`src/rtl/hbridge_pkg.sv`:
```
// Shared H-bridge definitions: sweep states, default widths/limits and the
// saturating period step used by the sweep sequencer.
package hbridge_pkg;

  localparam int HB_W      = 32;
  localparam int HB_DW     = 32;
  localparam int HB_P_MIN  = 50;
  localparam int HB_P_IDLE = 500;

  typedef enum logic [2:0] {
    ST_IDLE,
    ST_ARM,
    ST_DWELL,
    ST_STEP,
    ST_STOP
  } sweep_state_e;

  // Move cur toward stop by inc without overshooting stop. The remaining
  // distance is compared before adding, so no W-bit wrap can occur.
  function automatic logic [HB_W-1:0] sat_step(input logic [HB_W-1:0] cur,
                                               input logic [HB_W-1:0] stop,
                                               input logic [HB_W-1:0] inc,
                                               input logic            up);
    logic [HB_W-1:0] remain;
    logic [HB_W-1:0] result;
    remain = up ? (stop - cur) : (cur - stop);
    if (inc >= remain) begin
      result = stop;
    end else begin
      result = up ? (cur + inc) : (cur - inc);
    end
    return result;
  endfunction

endpackage

```
`src/rtl/sweep_scheduler_if.sv`:
```
// Control/status bundle between the sweep sequencer and its host/bridge.
interface sweep_scheduler_if
  import hbridge_pkg::*;
#(
  parameter int W  = HB_W,
  parameter int DW = HB_DW
);
  logic          i_start;
  logic          i_abort;
  logic          i_cycle_end;
  logic [W-1:0]  i_p_start;
  logic [W-1:0]  i_p_stop;
  logic [W-1:0]  i_p_step;
  logic [DW-1:0] i_dwell;
  logic [W-1:0]  o_period;
  logic          o_enable;
  logic          o_busy;
  logic          o_step;
  logic          o_done;
  logic          o_aborted;

  modport master (
    output i_start, i_abort, i_cycle_end, i_p_start, i_p_stop, i_p_step, i_dwell,
    input  o_period, o_enable, o_busy, o_step, o_done, o_aborted
  );

  modport slave (
    input  i_start, i_abort, i_cycle_end, i_p_start, i_p_stop, i_p_step, i_dwell,
    output o_period, o_enable, o_busy, o_step, o_done, o_aborted
  );
endinterface

```
`src/rtl/sweep_scheduler_dwell_timer.sv`:
```
// Clearable, non-wrapping dwell counter; expired once count reaches limit-1.
module sweep_scheduler_dwell_timer #(
  parameter int DW = 32
) (
  input  logic          i_clk,
  input  logic          i_reset,
  input  logic          i_clr,
  input  logic          i_en,
  input  logic [DW-1:0] i_limit,
  output logic          o_expired
);
  logic [DW-1:0] cnt_q;
  logic [DW-1:0] cnt_d;

  // Next count: clear wins, otherwise count up and hold at all-ones.
  always_comb begin
    cnt_d = cnt_q;
    if (i_clr) begin
      cnt_d = '0;
    end else if (i_en && (cnt_q != '1)) begin
      cnt_d = cnt_q + DW'(1);
    end
  end

  // Count register.
  always_ff @(posedge i_clk) begin
    if (i_reset) cnt_q <= '0;
    else         cnt_q <= cnt_d;
  end

  // Limit is never zero (the sequencer maps 0 to 1 when latching).
  assign o_expired = (cnt_q >= (i_limit - DW'(1)));
endmodule

```
`src/rtl/sweep_scheduler.sv`:
```
// Frequency-sweep sequencer for the H-bridge half-period register. Period and
// enable changes are taken only on carrier wrap (i_cycle_end); reset is the
// one exception and drops the enable at once.
module sweep_scheduler
  import hbridge_pkg::*;
#(
  parameter int W      = HB_W,
  parameter int DW     = HB_DW,
  parameter int P_MIN  = HB_P_MIN,
  parameter int P_IDLE = HB_P_IDLE
) (
  input  logic             i_clk,
  input  logic             i_reset,
  sweep_scheduler_if.slave bus
);
  localparam logic [W-1:0] PMIN_V  = W'(P_MIN);
  localparam logic [W-1:0] PIDLE_V = W'(P_IDLE);

  sweep_state_e  state_q, state_d;
  logic [W-1:0]  period_q, period_d;
  logic [W-1:0]  stop_q, stop_d;
  logic [W-1:0]  inc_q, inc_d;
  logic [DW-1:0] lim_q, lim_d;
  logic          up_q, up_d;
  logic          enable_q, enable_d;
  logic          step_q, step_d;
  logic          done_q, done_d;
  logic          aborted_q, aborted_d;
  logic          tmr_clr, tmr_en, tmr_expired;
  logic [W-1:0]  s_clamped, e_clamped, next_period;

  sweep_scheduler_dwell_timer #(.DW(DW)) u_dwell (
    .i_clk    (i_clk),
    .i_reset  (i_reset),
    .i_clr    (tmr_clr),
    .i_en     (tmr_en),
    .i_limit  (lim_q),
    .o_expired(tmr_expired)
  );

  // Next-state and register-update logic of the sweep sequencer.
  always_comb begin
    state_d     = state_q;
    period_d    = period_q;
    stop_d      = stop_q;
    inc_d       = inc_q;
    lim_d       = lim_q;
    up_d        = up_q;
    enable_d    = enable_q;
    step_d      = 1'b0;
    done_d      = 1'b0;
    aborted_d   = 1'b0;
    tmr_clr     = 1'b0;
    tmr_en      = 1'b0;
    s_clamped   = (bus.i_p_start < PMIN_V) ? PMIN_V : bus.i_p_start;
    e_clamped   = (bus.i_p_stop  < PMIN_V) ? PMIN_V : bus.i_p_stop;
    next_period = sat_step(period_q, stop_q, inc_q, up_q);
    case (state_q)
      ST_IDLE: begin
        if (bus.i_start && !bus.i_abort) begin
          period_d = s_clamped;
          stop_d   = e_clamped;
          inc_d    = (bus.i_p_step == '0) ? W'(1) : bus.i_p_step;
          lim_d    = (bus.i_dwell == '0) ? DW'(1) : bus.i_dwell;
          up_d     = (e_clamped > s_clamped);
          state_d  = ST_ARM;
        end
      end
      ST_ARM: begin
        if (bus.i_abort) begin
          aborted_d = 1'b1;
          state_d   = ST_IDLE;
        end else if (bus.i_cycle_end) begin
          enable_d = 1'b1;
          tmr_clr  = 1'b1;
          state_d  = ST_DWELL;
        end
      end
      ST_DWELL, ST_STEP: begin
        if (bus.i_abort) begin
          if (bus.i_cycle_end) begin
            enable_d  = 1'b0;
            aborted_d = 1'b1;
            state_d   = ST_IDLE;
          end else begin
            state_d = ST_STOP;
          end
        end else if (state_q == ST_STEP) begin
          if (bus.i_cycle_end) begin
            if (period_q == stop_q) begin
              enable_d = 1'b0;
              done_d   = 1'b1;
              state_d  = ST_IDLE;
            end else begin
              period_d = next_period;
              step_d   = 1'b1;
              tmr_clr  = 1'b1;
              state_d  = ST_DWELL;
            end
          end
        end else begin
          tmr_en = 1'b1;
          if (tmr_expired) state_d = ST_STEP;
        end
      end
      ST_STOP: begin
        if (bus.i_cycle_end) begin
          enable_d  = 1'b0;
          aborted_d = 1'b1;
          state_d   = ST_IDLE;
        end
      end
      default: state_d = ST_IDLE;
    endcase
  end

  // State and output registers.
  always_ff @(posedge i_clk) begin
    if (i_reset) begin
      state_q   <= ST_IDLE;
      period_q  <= PIDLE_V;
      stop_q    <= PIDLE_V;
      inc_q     <= W'(1);
      lim_q     <= DW'(1);
      up_q      <= 1'b0;
      enable_q  <= 1'b0;
      step_q    <= 1'b0;
      done_q    <= 1'b0;
      aborted_q <= 1'b0;
    end else begin
      state_q   <= state_d;
      period_q  <= period_d;
      stop_q    <= stop_d;
      inc_q     <= inc_d;
      lim_q     <= lim_d;
      up_q      <= up_d;
      enable_q  <= enable_d;
      step_q    <= step_d;
      done_q    <= done_d;
      aborted_q <= aborted_d;
    end
  end

  assign bus.o_period  = period_q;
  assign bus.o_enable  = enable_q & ~i_reset;
  assign bus.o_busy    = (state_q != ST_IDLE);
  assign bus.o_step    = step_q;
  assign bus.o_done    = done_q;
  assign bus.o_aborted = aborted_q;
endmodule

```
`src/flat_wrapper.sv`:
```
// flat-port wrapper written by rule: the top's interface ports become plain ports
module sweep_scheduler_flat import hbridge_pkg::*;
#(
  parameter int W      = HB_W,
  parameter int DW     = HB_DW,
  parameter int P_MIN  = HB_P_MIN,
  parameter int P_IDLE = HB_P_IDLE
)
  (i_clk, i_reset, bus_i_start, bus_i_abort, bus_i_cycle_end, bus_i_p_start, bus_i_p_stop, bus_i_p_step, bus_i_dwell, bus_o_period, bus_o_enable, bus_o_busy, bus_o_step, bus_o_done, bus_o_aborted);
  sweep_scheduler_if #(.W(W), .DW(DW)) bus_i ();
  input  logic i_clk;
  input  logic i_reset;
  input wire logic [$bits(bus_i.i_start)-1:0] bus_i_start;
  input wire logic [$bits(bus_i.i_abort)-1:0] bus_i_abort;
  input wire logic [$bits(bus_i.i_cycle_end)-1:0] bus_i_cycle_end;
  input wire logic [$bits(bus_i.i_p_start)-1:0] bus_i_p_start;
  input wire logic [$bits(bus_i.i_p_stop)-1:0] bus_i_p_stop;
  input wire logic [$bits(bus_i.i_p_step)-1:0] bus_i_p_step;
  input wire logic [$bits(bus_i.i_dwell)-1:0] bus_i_dwell;
  output wire logic [$bits(bus_i.o_period)-1:0] bus_o_period;
  output wire logic [$bits(bus_i.o_enable)-1:0] bus_o_enable;
  output wire logic [$bits(bus_i.o_busy)-1:0] bus_o_busy;
  output wire logic [$bits(bus_i.o_step)-1:0] bus_o_step;
  output wire logic [$bits(bus_i.o_done)-1:0] bus_o_done;
  output wire logic [$bits(bus_i.o_aborted)-1:0] bus_o_aborted;
  assign bus_i.i_start = bus_i_start;
  assign bus_i.i_abort = bus_i_abort;
  assign bus_i.i_cycle_end = bus_i_cycle_end;
  assign bus_i.i_p_start = bus_i_p_start;
  assign bus_i.i_p_stop = bus_i_p_stop;
  assign bus_i.i_p_step = bus_i_p_step;
  assign bus_i.i_dwell = bus_i_dwell;
  assign bus_o_period = bus_i.o_period;
  assign bus_o_enable = bus_i.o_enable;
  assign bus_o_busy = bus_i.o_busy;
  assign bus_o_step = bus_i.o_step;
  assign bus_o_done = bus_i.o_done;
  assign bus_o_aborted = bus_i.o_aborted;
  sweep_scheduler #(.W(W), .DW(DW), .P_MIN(P_MIN), .P_IDLE(P_IDLE)) u_core (.i_clk(i_clk), .i_reset(i_reset), .bus(bus_i));
endmodule
```
`config.mk`:
```
export PLATFORM = ihp-sg13g2
export DESIGN_NAME = sweep_scheduler_flat
export DESIGN_NICKNAME = d
export VERILOG_FILES = /design/src/rtl/hbridge_pkg.sv /design/src/rtl/sweep_scheduler_if.sv /design/src/rtl/sweep_scheduler_dwell_timer.sv /design/src/rtl/sweep_scheduler.sv /design/src/flat_wrapper.sv
export SDC_FILE = /design/constraint.sdc
export NUM_CORES = 1
export LEC_CHECK = 0
export BUFFER_PORTS_ARGS = -buffer_cell sg13g2_buf_2
export CAP_MARGIN = 40
export CELL_PAD_IN_SITES_DETAIL_PLACEMENT = 1
export CELL_PAD_IN_SITES_GLOBAL_PLACEMENT = 1
export CORE_MARGIN = 24
export CORE_UTILIZATION = 30
export CTS_BUF_LIST = sg13g2_buf_8
export CTS_CLUSTER_SIZE = 7
export DETAILED_ROUTE_END_ITERATION = 16
export GPL_ROUTABILITY_DRIVEN = 0
export PLACE_DENSITY_LB_ADDON = 0.1
export SLEW_MARGIN = 20
export SYNTH_ARGS = -nofsm -noshare
export SYNTH_HDL_FRONTEND = slang
export SYNTH_SLANG_ARGS = --single-unit
```
`constraint.sdc`:
```
create_clock -name i_clk -period 6.12 [get_ports i_clk]
set_input_delay 0 -clock i_clk [delete_from_list [all_inputs] [get_ports i_clk]]
set_output_delay 0 -clock i_clk [all_outputs]
set_load 0.02 [all_outputs]
```
`ihp-sg13g2_excerpts/config.mk`:
```
# Excerpt of ihp-sg13g2/config.mk
# A value set with ?= is a default, which the design's own settings replace.
export DONT_USE_CELLS += \
sg13g2_lgcp_1 \
sg13g2_sighold \
sg13g2_slgcp_1 \
sg13g2_dfrbp_2
export IO_PLACER_V ?= Metal2
export IO_PLACER_H ?= Metal3
export MIN_ROUTING_LAYER    ?= Metal2
export MAX_ROUTING_LAYER    ?= Metal5
```
`ihp-sg13g2_excerpts/tech.lef`:
```
# Excerpt of ihp-sg13g2/lef/sg13g2_tech.lef
LAYER Metal1
  TYPE ROUTING ;
  DIRECTION HORIZONTAL ;
  PITCH 0.42 ;
  WIDTH 0.16 ;
END Metal1
LAYER Metal2
  TYPE ROUTING ;
  DIRECTION VERTICAL ;
  PITCH 0.48 ;
  WIDTH 0.20 ;
END Metal2
LAYER Metal3
  TYPE ROUTING ;
  DIRECTION HORIZONTAL ;
  PITCH 0.42 ;
  WIDTH 0.20 ;
END Metal3
LAYER Metal4
  TYPE ROUTING ;
  DIRECTION VERTICAL ;
  PITCH 0.48 ;
  WIDTH 0.20 ;
END Metal4
LAYER Metal5
  TYPE ROUTING ;
  DIRECTION HORIZONTAL ;
  PITCH 0.42 ;
  WIDTH 0.20 ;
END Metal5
# Excerpt of ihp-sg13g2/lef/sg13g2_stdcell.lef
SITE CoreSite
  CLASS CORE ;
  SIZE 0.48 BY 3.78 ;
END CoreSite
```
`ihp-sg13g2_excerpts/setRC.tcl`:
```
# Excerpt of ihp-sg13g2/setRC.tcl
# Resistance in kohm and capacitance in pF, per um of wire. Final timing uses extracted values instead.
set_layer_rc -layer Metal2 -resistance 2.53519E-03 -capacitance 1.69121E-04
set_layer_rc -layer Metal3 -resistance 1.54329E-03 -capacitance 1.82832E-04
set_layer_rc -layer Metal4 -resistance 6.31424E-04 -capacitance 1.66454E-04
set_layer_rc -layer Metal5 -resistance 6.84051E-04 -capacitance 8.57431E-05
set_wire_rc -signal -resistance 2.07259E-03 -capacitance 1.73072E-04
set_wire_rc -clock -resistance 2.48603E-03 -capacitance 1.44812E-04
```
`ihp-sg13g2_excerpts/cells.lib`:
```
/* Excerpt of the cell library that the flow read, with its values unchanged. Cells: for some kinds
   of gate, the type with the most instances after synthesis of run 1. Some cells of the worst setup
   path after layout of run 1 are included. Delay tables are given for some arcs of that path, cut
   to the rows and columns near its slews and loads. Of an arc's conditions, only those that set its
   delay on the path are kept. Everything else is left out. */
/* ihp-sg13g2/lib/sg13g2_stdcell_typ_1p20V_25C.lib */
library (sg13g2_stdcell_typ_1p20V_25C) {
  delay_model : table_lookup;
  capacitive_load_unit (1,pf);
  leakage_power_unit : "1pW";
  time_unit : "1ns";
  voltage_unit : "1V";
  nom_temperature : 25;
  nom_voltage : 1.2;
  operating_conditions (sg13g2_stdcell_typ_1p20V_25C) {
    process : 1;
    temperature : 25;
    voltage : 1.2;
  }
  lu_table_template (TIMING_DELAY_7x7ds1) {
    variable_1 : input_net_transition;
    variable_2 : total_output_net_capacitance;
  }
  cell (sg13g2_a21oi_1) {
    area : 9.072;
    cell_leakage_power : 114.477;
    pin (Y) {
      direction : "output";
      function : "!((A1*A2)+B1)";
      timing () {
        related_pin : "A2";
        timing_sense : negative_unate;
        timing_type : combinational;
        cell_rise (TIMING_DELAY_7x7ds1) {
          index_1 ("0.0966, 0.174");
          index_2 ("0.001, 0.0234");
          values ( \
            "0.0831245, 0.219637", \
            "0.100136, 0.247476" \
          );
        }
      }
    }
    pin (A1) {
      direction : "input";
      capacitance : 0.00301392;
    }
    pin (A2) {
      direction : "input";
      capacitance : 0.00304949;
    }
    pin (B1) {
      direction : "input";
      capacitance : 0.00287829;
    }
  }
  cell (sg13g2_buf_1) {
    area : 7.2576;
    cell_leakage_power : 110.317;
    pin (X) {
      direction : "output";
      function : "A";
      timing () {
        related_pin : "A";
        timing_sense : positive_unate;
        timing_type : combinational;
        cell_rise (TIMING_DELAY_7x7ds1) {
          index_1 ("0.0966, 0.174, 0.3294, 0.6408");
          index_2 ("0.0234, 0.039, 0.0648, 0.108");
          values ( \
            "0.149228, 0.192875, 0.26469, 0.385024", \
            "0.170779, 0.214343, 0.286279, 0.406452", \
            "0.202704, 0.246186, 0.317797, 0.437829", \
            "0.249008, 0.292117, 0.363637, 0.483223" \
          );
        }
      }
    }
    pin (A) {
      direction : "input";
      capacitance : 0.00226339;
    }
  }
  cell (sg13g2_nand2_1) {
    area : 7.2576;
    cell_leakage_power : 81.2456;
    pin (Y) {
      direction : "output";
      function : "!(A*B)";
    }
    pin (A) {
      direction : "input";
      capacitance : 0.00288593;
    }
    pin (B) {
      direction : "input";
      capacitance : 0.00297812;
    }
  }
  cell (sg13g2_nor2_1) {
    area : 7.2576;
    cell_leakage_power : 82.9235;
    pin (Y) {
      direction : "output";
      function : "!(A+B)";
    }
    pin (A) {
      direction : "input";
      capacitance : 0.00304068;
    }
    pin (B) {
      direction : "input";
      capacitance : 0.00291906;
    }
  }
  cell (sg13g2_nor3_1) {
    area : 9.072;
    pin (Y) {
      direction : "output";
      function : "!(A+B+C)";
      timing () {
        related_pin : "A";
        timing_sense : negative_unate;
        timing_type : combinational;
        cell_fall (TIMING_DELAY_7x7ds1) {
          index_1 ("0.0966, 0.174, 0.3294, 0.6408");
          index_2 ("0.001, 0.0234");
          values ( \
            "0.0590057, 0.125673", \
            "0.0774816, 0.161785", \
            "0.102843, 0.216692", \
            "0.136892, 0.296937" \
          );
        }
      }
    }
    pin (A) {
      direction : "input";
      capacitance : 0.00301098;
    }
    pin (B) {
      direction : "input";
      capacitance : 0.00302226;
    }
    pin (C) {
      direction : "input";
      capacitance : 0.00289876;
    }
  }
  cell (sg13g2_o21ai_1) {
    area : 9.072;
    pin (Y) {
      direction : "output";
      function : "!((A1+A2)*B1)";
      timing () {
        related_pin : "A2";
        timing_sense : negative_unate;
        timing_type : combinational;
        cell_fall (TIMING_DELAY_7x7ds1) {
          index_1 ("0.0186, 0.0966, 0.174");
          index_2 ("0.001, 0.0234, 0.039");
          values ( \
            "0.0393224, 0.133673, 0.19786", \
            "0.0625656, 0.168741, 0.233757", \
            "0.0752713, 0.197652, 0.26575" \
          );
        }
      }
    }
    pin (A1) {
      direction : "input";
      capacitance : 0.00337155;
    }
    pin (A2) {
      direction : "input";
      capacitance : 0.0033406;
    }
    pin (B1) {
      direction : "input";
      capacitance : 0.00320963;
    }
  }
  cell (sg13g2_or3_1) {
    area : 12.7008;
    pin (X) {
      direction : "output";
      function : "(A+B+C)";
      timing () {
        related_pin : "B";
        timing_sense : positive_unate;
        timing_type : combinational;
        cell_rise (TIMING_DELAY_7x7ds1) {
          index_1 ("0.174, 0.3294, 0.6408");
          index_2 ("0.001, 0.0234");
          values ( \
            "0.126526, 0.195142", \
            "0.163857, 0.234807", \
            "0.215214, 0.293916" \
          );
        }
      }
    }
    pin (A) {
      direction : "input";
      capacitance : 0.00259423;
    }
    pin (B) {
      direction : "input";
      capacitance : 0.00252763;
    }
    pin (C) {
      direction : "input";
      capacitance : 0.00240308;
    }
  }
  cell (sg13g2_xor2_1) {
    area : 14.5152;
    pin (X) {
      direction : "output";
      function : "(A^B)";
      timing () {
        related_pin : "B";
        timing_sense : positive_unate;
        timing_type : combinational;
        when : "!A";
        cell_rise (TIMING_DELAY_7x7ds1) {
          index_1 ("0.0966, 0.174");
          index_2 ("0.001, 0.0234, 0.039");
          values ( \
            "0.106176, 0.236836, 0.326459", \
            "0.127468, 0.258204, 0.347816" \
          );
        }
      }
    }
    pin (A) {
      direction : "input";
      capacitance : 0.00574527;
    }
    pin (B) {
      direction : "input";
      capacitance : 0.00513561;
    }
  }
}
```
; ---- The excerpt's cells in the synthesized netlist of run 1
[synth_cell_usage]
columns = cell, n, area_um2
row1 = nand2_1, 378, 2743.4
row2 = a21oi_1, 285, 2585.5
row3 = buf_1, 275, 1995.8
row4 = nor2_1, 264, 1916.0
row5 = o21ai_1, 251, 2277.1
row6 = nor3_1, 78, 707.6
row7 = xor2_1, 58, 841.9
row8 = or3_1, 21, 266.7
row9 = other types (28), 1292, 20366.4
row10 = total, 2902, 33700.4

; ---- Worst setup path after layout of run 1, arc by arc
; Extracted parasitics: loads include the wires, and delays are computed at the effective capacitance, not at the whole load.
[layout_path_start]
path_type = register -> register
launch_clock_arrival_ns = 0.3490
[layout_path_arcs]
columns = cell, arc, edge_in_out, wire_delay_in_ns, input_transition_ns, load_pF, cell_delay_ns
row1 = dfrbpq_1, CLK->Q, rise->rise, 0.0000, 0.0294, 0.0271, 0.2368
row2 = nor2b_1, B_N->Y, rise->rise, 0.0004, 0.1157, 0.0236, 0.2431
row3 = a21oi_1, A2->Y, rise->fall, 0.0004, 0.2066, 0.0111, 0.1518
row4 = a221oi_1, B2->Y, fall->rise, 0.0002, 0.1005, 0.0244, 0.3478
row5 = nor3_1, A->Y, rise->fall, 0.0006, 0.3583, 0.0075, 0.1405
row6 = nor4_2, C->Y, fall->rise, 0.0001, 0.0963, 0.0330, 0.3081
row7 = or3_1, B->X, rise->rise, 0.0012, 0.3255, 0.0186, 0.2186
row8 = a21o_1, A1->X, rise->rise, 0.0003, 0.0884, 0.0298, 0.2013
row9 = xor2_1, B->X, rise->rise, 0.0006, 0.1295, 0.0115, 0.1763
row10 = a21oi_1, A1->Y, rise->fall, 0.0001, 0.1308, 0.0046, 0.0953
row11 = o21ai_1, A1->Y, fall->rise, 0.0000, 0.0645, 0.0099, 0.1470
row12 = nand4_1, A->Y, rise->fall, 0.0002, 0.1309, 0.0043, 0.1194
row13 = a21oi_1, A2->Y, fall->rise, 0.0000, 0.0983, 0.0122, 0.1515
row14 = nor3_1, A->Y, rise->fall, 0.0002, 0.1333, 0.0044, 0.0792
row15 = o21ai_1, A2->Y, fall->rise, 0.0000, 0.0503, 0.0044, 0.0948
row16 = a21oi_1, A2->Y, rise->fall, 0.0000, 0.0829, 0.0055, 0.0877
row17 = a21oi_1, A1->Y, fall->rise, 0.0001, 0.0563, 0.0587, 0.3972
row18 = buf_1, A->X, rise->rise, 0.0005, 0.4982, 0.0602, 0.3282
row19 = buf_1, A->X, rise->rise, 0.0015, 0.2506, 0.0319, 0.2098
row20 = buf_1, A->X, rise->rise, 0.0007, 0.1366, 0.0299, 0.1782
row21 = o21ai_1, A2->Y, rise->fall, 0.0006, 0.1280, 0.0050, 0.0881
row22 = a21o_1, B1->X, fall->fall, 0.0000, 0.0801, 0.0049, 0.1270
row23 = a221oi_1, B1->Y, fall->rise, 0.0000, 0.0328, 0.0024, 0.1128
[layout_path_end]
t_arrival_ns = 4.5972
t_required_ns = 6.3270
path_slack_ns = 1.7297

==> impl_metrics.py, run 1 <==
metrics = {
    "critical_path": {
        "critPathLaunchType": "flop",
        "cp_max_fo": 8,
        "timing.rr.end": "u_core.bus.o_period[25]",
        "reg2reg_depth": 22,
        "timing.rr.start": "u_core.stop_q[0]",
        "timing.critical_path.to": "u_core.bus.o_period[25]",
        "critPathRequiredTime_ns": 6.33,
        "cp-startpoint": "u_core.stop_q[0]",
        "worst-setup-path-type": "flop to flop",
        "rrSetupSlack_ns": 1.73,
        "cp.arrival_ns": 4.60,
        "crit_path_end_kind": "flop",
    },
    "detailed_routing": {
        "wl_mm": 109,
        "routed_via_density": 6.27,
        "drt-initial-drc-count": 1079,
        "vias": 20200,
        "drt_first_pass_iters": 5,
        "wl_per_cell_microns": 33.7,
        "drc": 0,
        "ant_nets": 0,
    },
    "floorplanning": {
        "floorplan.die.height_microns": 383,
        "num_rows": 88,
        "taps": 0,
        "initial_utilization": 0.302,
        "core_sq_um": 111000,
        "die_w_microns": 383,
        "num_io_pins": 170,
        "dieArea_sq_um": 147000,
    },
    "clocking": {
        "cts_resized": 0,
        "cts_tree": "done",
        "cts_setup_buffers": 0,
        "clk_pin_slew_ns": 0.03,
        "h-tree-depth": 5,
        "cts_hold_buf": 119,
        "clk_latency_ns": 0.35,
        "clk_path_buf_depth": 3,
        "cts-root-buf": "buf_8",
        "numCtsBuffers": 49,
        "clock_sinks": 168,
    },
    "power_and_ir_drop": {
        "power_mw": 5.60,
        "power_leakage_nw": 4450,
        "powerDensity_nw_per_um2": 147,
        "irDropWorstVdd_uv": 6710,
    },
    "timing": {
        "clock.fmax_mhz": 228,
        "clock_skew_ns": 0.0145,
        "setup_tns_ns": 0,
        "layout_min_cycle_time_ns": 4.39,
        "grt_setup_unrepaired": "false",
        "worst_pin_slew_ns": 0.857,
        "post-route-period-util": 0.717,
        "setup_viol": 0,
        "hold_viol": 0,
        "maxSlewViolCount": 0,
        "holdWs_ns": 0.0229,
        "max_slew_margin": 0.658,
        "fanout_violations": 1,
    },
    "yosys": {
        "synth_top_flop_cell": "dfrbpq_1",
        "synth_top_area_share": 0.244,
        "synth_area_sq_um": 33700,
        "synth_area_per_cell_sq_um": 11.6,
        "synth_area_leader_cell": "dfrbpq_1",
        "yosys_warnings": 1,
        "ys_top_cells_by_area": "dfrbpq_1 24%, nand2_1 8.1%, a21oi_1 7.7%",
        "seq_area_frac_synth": 0.244,
        "syn_inst": 2902,
        "ys_types": 36,
        "ys_ff_latch": 168,
    },
    "status": {
        "violations": "fanout limit",
        "status": "finished with violations",
    },
    "finish": {
        "final_area_sq_um": 38000,
        "area_delta_synth_final_pct": 12.8,
        "stdcell_count": 3231,
        "nets": 3358,
        "nFillCells": 8501,
        "antennaDiodeCount": 0,
        "drive_gt1_frac": 0.0740,
    },
    "placed_design": {
        "portBuffers": 169,
        "dp_hpwl_mm": 90.8,
        "place_area_sq_um": 34900,
        "numPlacedInstances": 3055,
    },
    "min_path": {
        "min_from": "bus_i_p_start[27]",
        "hp-class": "primary input to flop",
    },
    "global_routing": {
        "grt_pass1_vias": 21100,
        "antenna_found_initial": 1,
        "gr-total-overflow": 0,
        "grt_pass1_wl_mm": 160,
        "grt_max_degree": 17,
        "grt_use_total": 0.0946,
    },
    "flow_run": {
        "maxCapViolations": 0,
    },
}
where the power goes:
group / internal, mW / switching (mW)
combinational: 1.14 / 1.74
sequential: 1.63 / 0.113
clock: 0.591 / 0.381
synthesized netlist by cell type, types with 78 or more instances:
cell	n
a21oi_1	285
buf_1	275
dfrbpq_1	168
inv_1	108
nand2_1	378
nand2b_1	103
nand3_1	104
nor2_1	264
nor2b_1	98
nor3_1	78
o21ai_1	251
xnor2_1	130
state kept, by name, summed over array words and instances (netlist names):
| name | count |
|---|---|
| u_core.inc_q | 32 |
| u_core.stop_q | 32 |
| u_core.up_q | 1 |
| u_core.bus.o_aborted | 1 |
| u_core.enable_q | 1 |
| u_core.state_q | 3 |
| u_core.bus.o_done | 1 |
| u_core.lim_q | 32 |
| u_core.bus.o_period | 32 |
| u_core.bus.o_step | 1 |
| u_core.u_dwell.cnt_q | 32 |
routing by layer:
layer / vias up / routed length, microns / track usage
Metal1: 10400 / - / -
Metal5: - / 68 / 0
Metal4: 8 / 2600 / 0.00108
Metal3: 322 / 48800 / 0.154
Metal2: 9533 / 57400 / 0.230
cells by family (layout without fill, tap and decap cells):
logic type      after synthesis  count (layout)  share of synthesized area
other cells                   1             168                   0.000215
compound gates              718             718                      0.213
mux                          36              36                     0.0194
xor+xnor                    188             188                     0.0810
flops                       168             168                      0.244
simple gates               1322            1322                      0.339
buf+inv                     469             631                      0.102
stage by stage:
stage / worst slack, ns / utilization
floorplan: 3.06 / -
global placement: 1.87 / 0.313
detailed placement: 1.76 / 0.313
CTS: 1.72 / 0.341
global route: 1.27 / 0.341
finish: 1.73 / 0.341
critical path, cell delays in order, from the launching register on:
cell,delay [ns]
dfrbpq_1,0.24
nor2b_1,0.24
a21oi_1,0.15
a221oi_1,0.35
nor3_1,0.14
nor4_2,0.31
or3_1,0.22
a21o_1,0.20
xor2_1,0.18
a21oi_1,0.10
o21ai_1,0.15
nand4_1,0.12
a21oi_1,0.15
nor3_1,0.08
o21ai_1,0.09
a21oi_1,0.09
a21oi_1,0.40
buf_1,0.33
buf_1,0.21
buf_1,0.18
o21ai_1,0.09
a21o_1,0.13
a221oi_1,0.11
how the worst min path moves through the flow:
stage	endpoint	slack (ns)	cells after the start
final	u_core.bus.o_period[27]	0.02	5
after global routing	u_core.bus.o_period[27]	0.01	5
after CTS	u_core.bus.o_period[27]	0.001	5
after detailed placement	u_core.lim_q[14]	0.18	3
after global placement	u_core.lim_q[5]	0.18	3
after floorplan	u_core.inc_q[10]	0.11	2
layout make-up:
type / count / area (sq um) / area share
Timing Repair Buffer: 465 / 4760 / 0.125
Inverter: 109 / 595 / 0.0157
Clock inverter: 8 / 43.5 / 0.00115
Tie cell: 168 / 1220 / 0.0321
Multi-Input combinational cell: 2264 / 22000 / 0.579
Clock buffer: 49 / 1160 / 0.0304
Sequential cell: 168 / 8230 / 0.216
cells in the final DEF (no fill, tap or decap), types with 70 or more instances in the layout:
| cell | netlist | final |
|---|---|---|
| a21oi_1 | 285 | 285 |
| and2_1 | 70 | 70 |
| buf_1 | 275 | 177 |
| buf_2 | 70 | 169 |
| dfrbpq_1 | 168 | 168 |
| dlygate4sd3_1 | 0 | 119 |
| inv_1 | 108 | 116 |
| nand2_1 | 378 | 378 |
| nand2b_1 | 103 | 103 |
| nand3_1 | 104 | 104 |
| nor2_1 | 264 | 264 |
| nor2b_1 | 98 | 98 |
| nor3_1 | 78 | 78 |
| o21ai_1 | 251 | 251 |
| tiehi | 1 | 168 |
| xnor2_1 | 130 | 130 |
Note: power is estimated with default switching activity, not from simulation.
==> run 2, diff against run 1 <==
==> constraint.sdc (replaced) <==
create_clock -name i_clk -period 4 [get_ports i_clk]
set_input_delay 0 -clock i_clk [delete_from_list [all_inputs] [get_ports i_clk]]
set_output_delay 0 -clock i_clk [all_outputs]
set_load 0.02 [all_outputs]
==> run 2 against run 1 <==
Net effect:
- the flow still finishes with violations (fanout limit)
- flip-flop and latch count did not move
- register-to-register slack got worse by 1.4 ns
- fmax rose by 19%
- critical endpoint is now u_core.bus.o_period[3]
- non-clock buffer count rose by 31
- global-route usage rose by 0.090 points
- largest cell class unchanged
- sequential share of layout area fell by 0.22 points
- routed wire length rose by 1.0%
==> impl_metrics.py, run 2 (synthesized netlist as in run 1, its figures left out) <==
metrics = {
    "detailed_routing": {
        "wl_metal4_mm": 3.22,
        "drt_first_pass_iters": 5,
        "wl_mm": 110,
        "top_layer_used": "Metal5",
        "wl_metal3_mm": 49.3,
        "drc": 0,
        "routed_via_density": 6.31,
        "drt-initial-drc-count": 1192,
        "drt-metal2-wl_mm": 57.2,
        "wl_per_cell_microns": 33.7,
        "vias": 20600,
        "ant_nets": 0,
    },
    "critical_path": {
        "crit_path_end_kind": "flop",
        "cp_max_fo": 8,
        "worst-setup-path-type": "flop to flop",
        "timing.rr.start": "u_core.bus.o_period[5]",
        "critPathRequiredTime_ns": 4.21,
        "timing.rr.end": "u_core.bus.o_period[3]",
        "cp.arrival_ns": 3.90,
        "reg2reg_depth": 24,
        "rrSetupSlack_ns": 0.31,
        "critPathLaunchType": "flop",
    },
    "finish": {
        "final_common_cell": "nand2_1",
        "final_cell_mix": "378 x nand2_1, 283 x a21oi_1, 263 x nor2_1",
        "area_delta_synth_final_pct": 14.0,
        "antennaDiodeCount": 0,
        "nets": 3389,
        "drive_gt1_frac": 0.0809,
        "nFillCells": 8529,
        "utilization": 0.345,
    },
    "floorplanning": {
        "floorplan.die.height_microns": 383,
        "num_rows": 88,
        "initial_utilization": 0.302,
        "taps": 0,
        "num_io_pins": 170,
        "die_w_microns": 383,
        "core_sq_um": 111000,
        "dieArea_sq_um": 147000,
    },
    "min_path": {
        "hp-class": "primary input to flop",
        "whs_endpoint": "u_core.bus.o_period[16]",
        "min_from": "bus_i_p_start[16]",
        "hold_depth": 4,
    },
    "timing": {
        "holdWs_ns": 0.0679,
        "hold_viol": 0,
        "fanout_violations": 1,
        "setup_viol": 0,
        "clock_skew_ns": 0.0277,
        "setup_tns_ns": 0,
        "layout_min_cycle_time_ns": 3.69,
        "worst_pin_slew_ns": 0.597,
        "max_slew_margin": 0.762,
        "layout_setup_ws_ns": 0.308,
        "clock.fmax_mhz": 271,
        "post-route-period-util": 0.923,
        "maxSlewViolCount": 0,
    },
    "power_and_ir_drop": {
        "power_leakage_nw": 4410,
        "irDropWorstVdd_uv": 5360,
        "powerDensity_nw_per_um2": 226,
        "power_mw": 8.68,
    },
    "clocking": {
        "cts_tree": "done",
        "clk_latency_ns": 0.37,
        "h-tree-depth": 5,
        "clock_sinks": 168,
        "clk_path_buf_depth": 3,
        "clk_pin_slew_ns": 0.03,
        "numCtsBuffers": 49,
        "cts-root-buf": "buf_8",
    },
    "placed_design": {
        "place_ws_ns": 0.209,
        "dp_hpwl_mm": 91.4,
        "portBuffers": 169,
    },
    "flow_run": {
        "maxCapViolations": 0,
    },
    "global_routing": {
        "gr-total-overflow": 0,
        "antenna_found_initial": 1,
        "grt_pass1_vias": 21200,
        "grt_pass1_wl_mm": 161,
        "grt_max_degree": 17,
        "grt_use_total": 0.0955,
    },
    "status": {
        "violations": "fanout limit",
        "status": "finished with violations",
    },
}
==> run 2: cell types whose count changed in the layout (fill, tap and decap cells not counted), sizes merged <==
| cell | previous run | this run |
|---|---|---|
| buf | 395 | 423 |
| dlygate4sd3 | 119 | 122 |
==> run 2: power by group <==
group | internal (mW) | switching (mW)
registers | 2.50 | 0.176
clock network | 0.905 | 0.610
logic | 1.79 | 2.70
==> run 2: how the worst max path moves through the flow <==
| stage | slack, ns | to | from |
|---|---|---|---|
| final | 0.31 | u_core.bus.o_period[3] | u_core.bus.o_period[5] |
| after global routing | -0.04 | u_core.bus.o_period[3] | u_core.bus.o_period[5] |
| after CTS | 0.16 | u_core.bus.o_period[3] | u_core.stop_q[0] |
| after detailed placement | 0.21 | u_core.bus.o_period[15] | u_core.up_q |
| after global placement | 0.17 | u_core.bus.o_period[0] | u_core.bus.o_period[5] |
| after floorplan | 0.94 | u_core.bus.o_period[23] | u_core.bus.o_period[10] |
==> run 2: repair_timing <==
item / in CTS / in global routing
hold buffers: 121 / 1
setup endpoints to repair: 0 / 32
hold endpoints to repair: 123 / 1
setup buffers: 0 / 9
resized for setup: 0 / 11
==> run 2: critical path, stage by stage (launching register included) <==
cell and delay (ns):
dfrbpq_1 0.24, buf_1 0.23, nor2b_1 0.14, a21oi_1 0.12
nor2_1 0.05, nor3_1 0.35, a21o_1 0.26, a21o_1 0.20
o21ai_1 0.08, a21oi_1 0.20, o21ai_1 0.12, a221oi_1 0.18
nor4_2 0.11, nor3_1 0.12, o21ai_1 0.09, xor2_1 0.12
or2_1 0.13, a21oi_2 0.14, buf_8 0.13, buf_1 0.15
buf_1 0.18, nand2_1 0.08, o21ai_1 0.05, nand2_1 0.07
o21ai_1 0.04
==> run 2: final cells by class <==
class                           instances  area (sq um)  share of cell area
Inverter                              109           595              0.0155
Timing Repair Buffer                  496          5080               0.132
Clock buffer                           49          1160              0.0301
Sequential cell                       168          8230               0.214
Multi-Input combinational cell       2264         22100               0.575
Clock inverter                          8          43.5             0.00113
Tie cell                              168          1220              0.0317
==> run 2: per-layer routing <==
metal / GRT usage / vias up
Metal5: 0.000645 / -
Metal4: 0.00179 / 14
Metal3: 0.156 / 468
Metal2: 0.230 / 9642
Metal1: - / 10500
==> run 2: metrics by stage <==
step,cells,instance area (sq um)
after floorplan,3069,34900
after global placement,3074,35100
after detailed placement,3074,35100
after CTS,3252,38200
after global routing,3262,38400
final,3262,38400
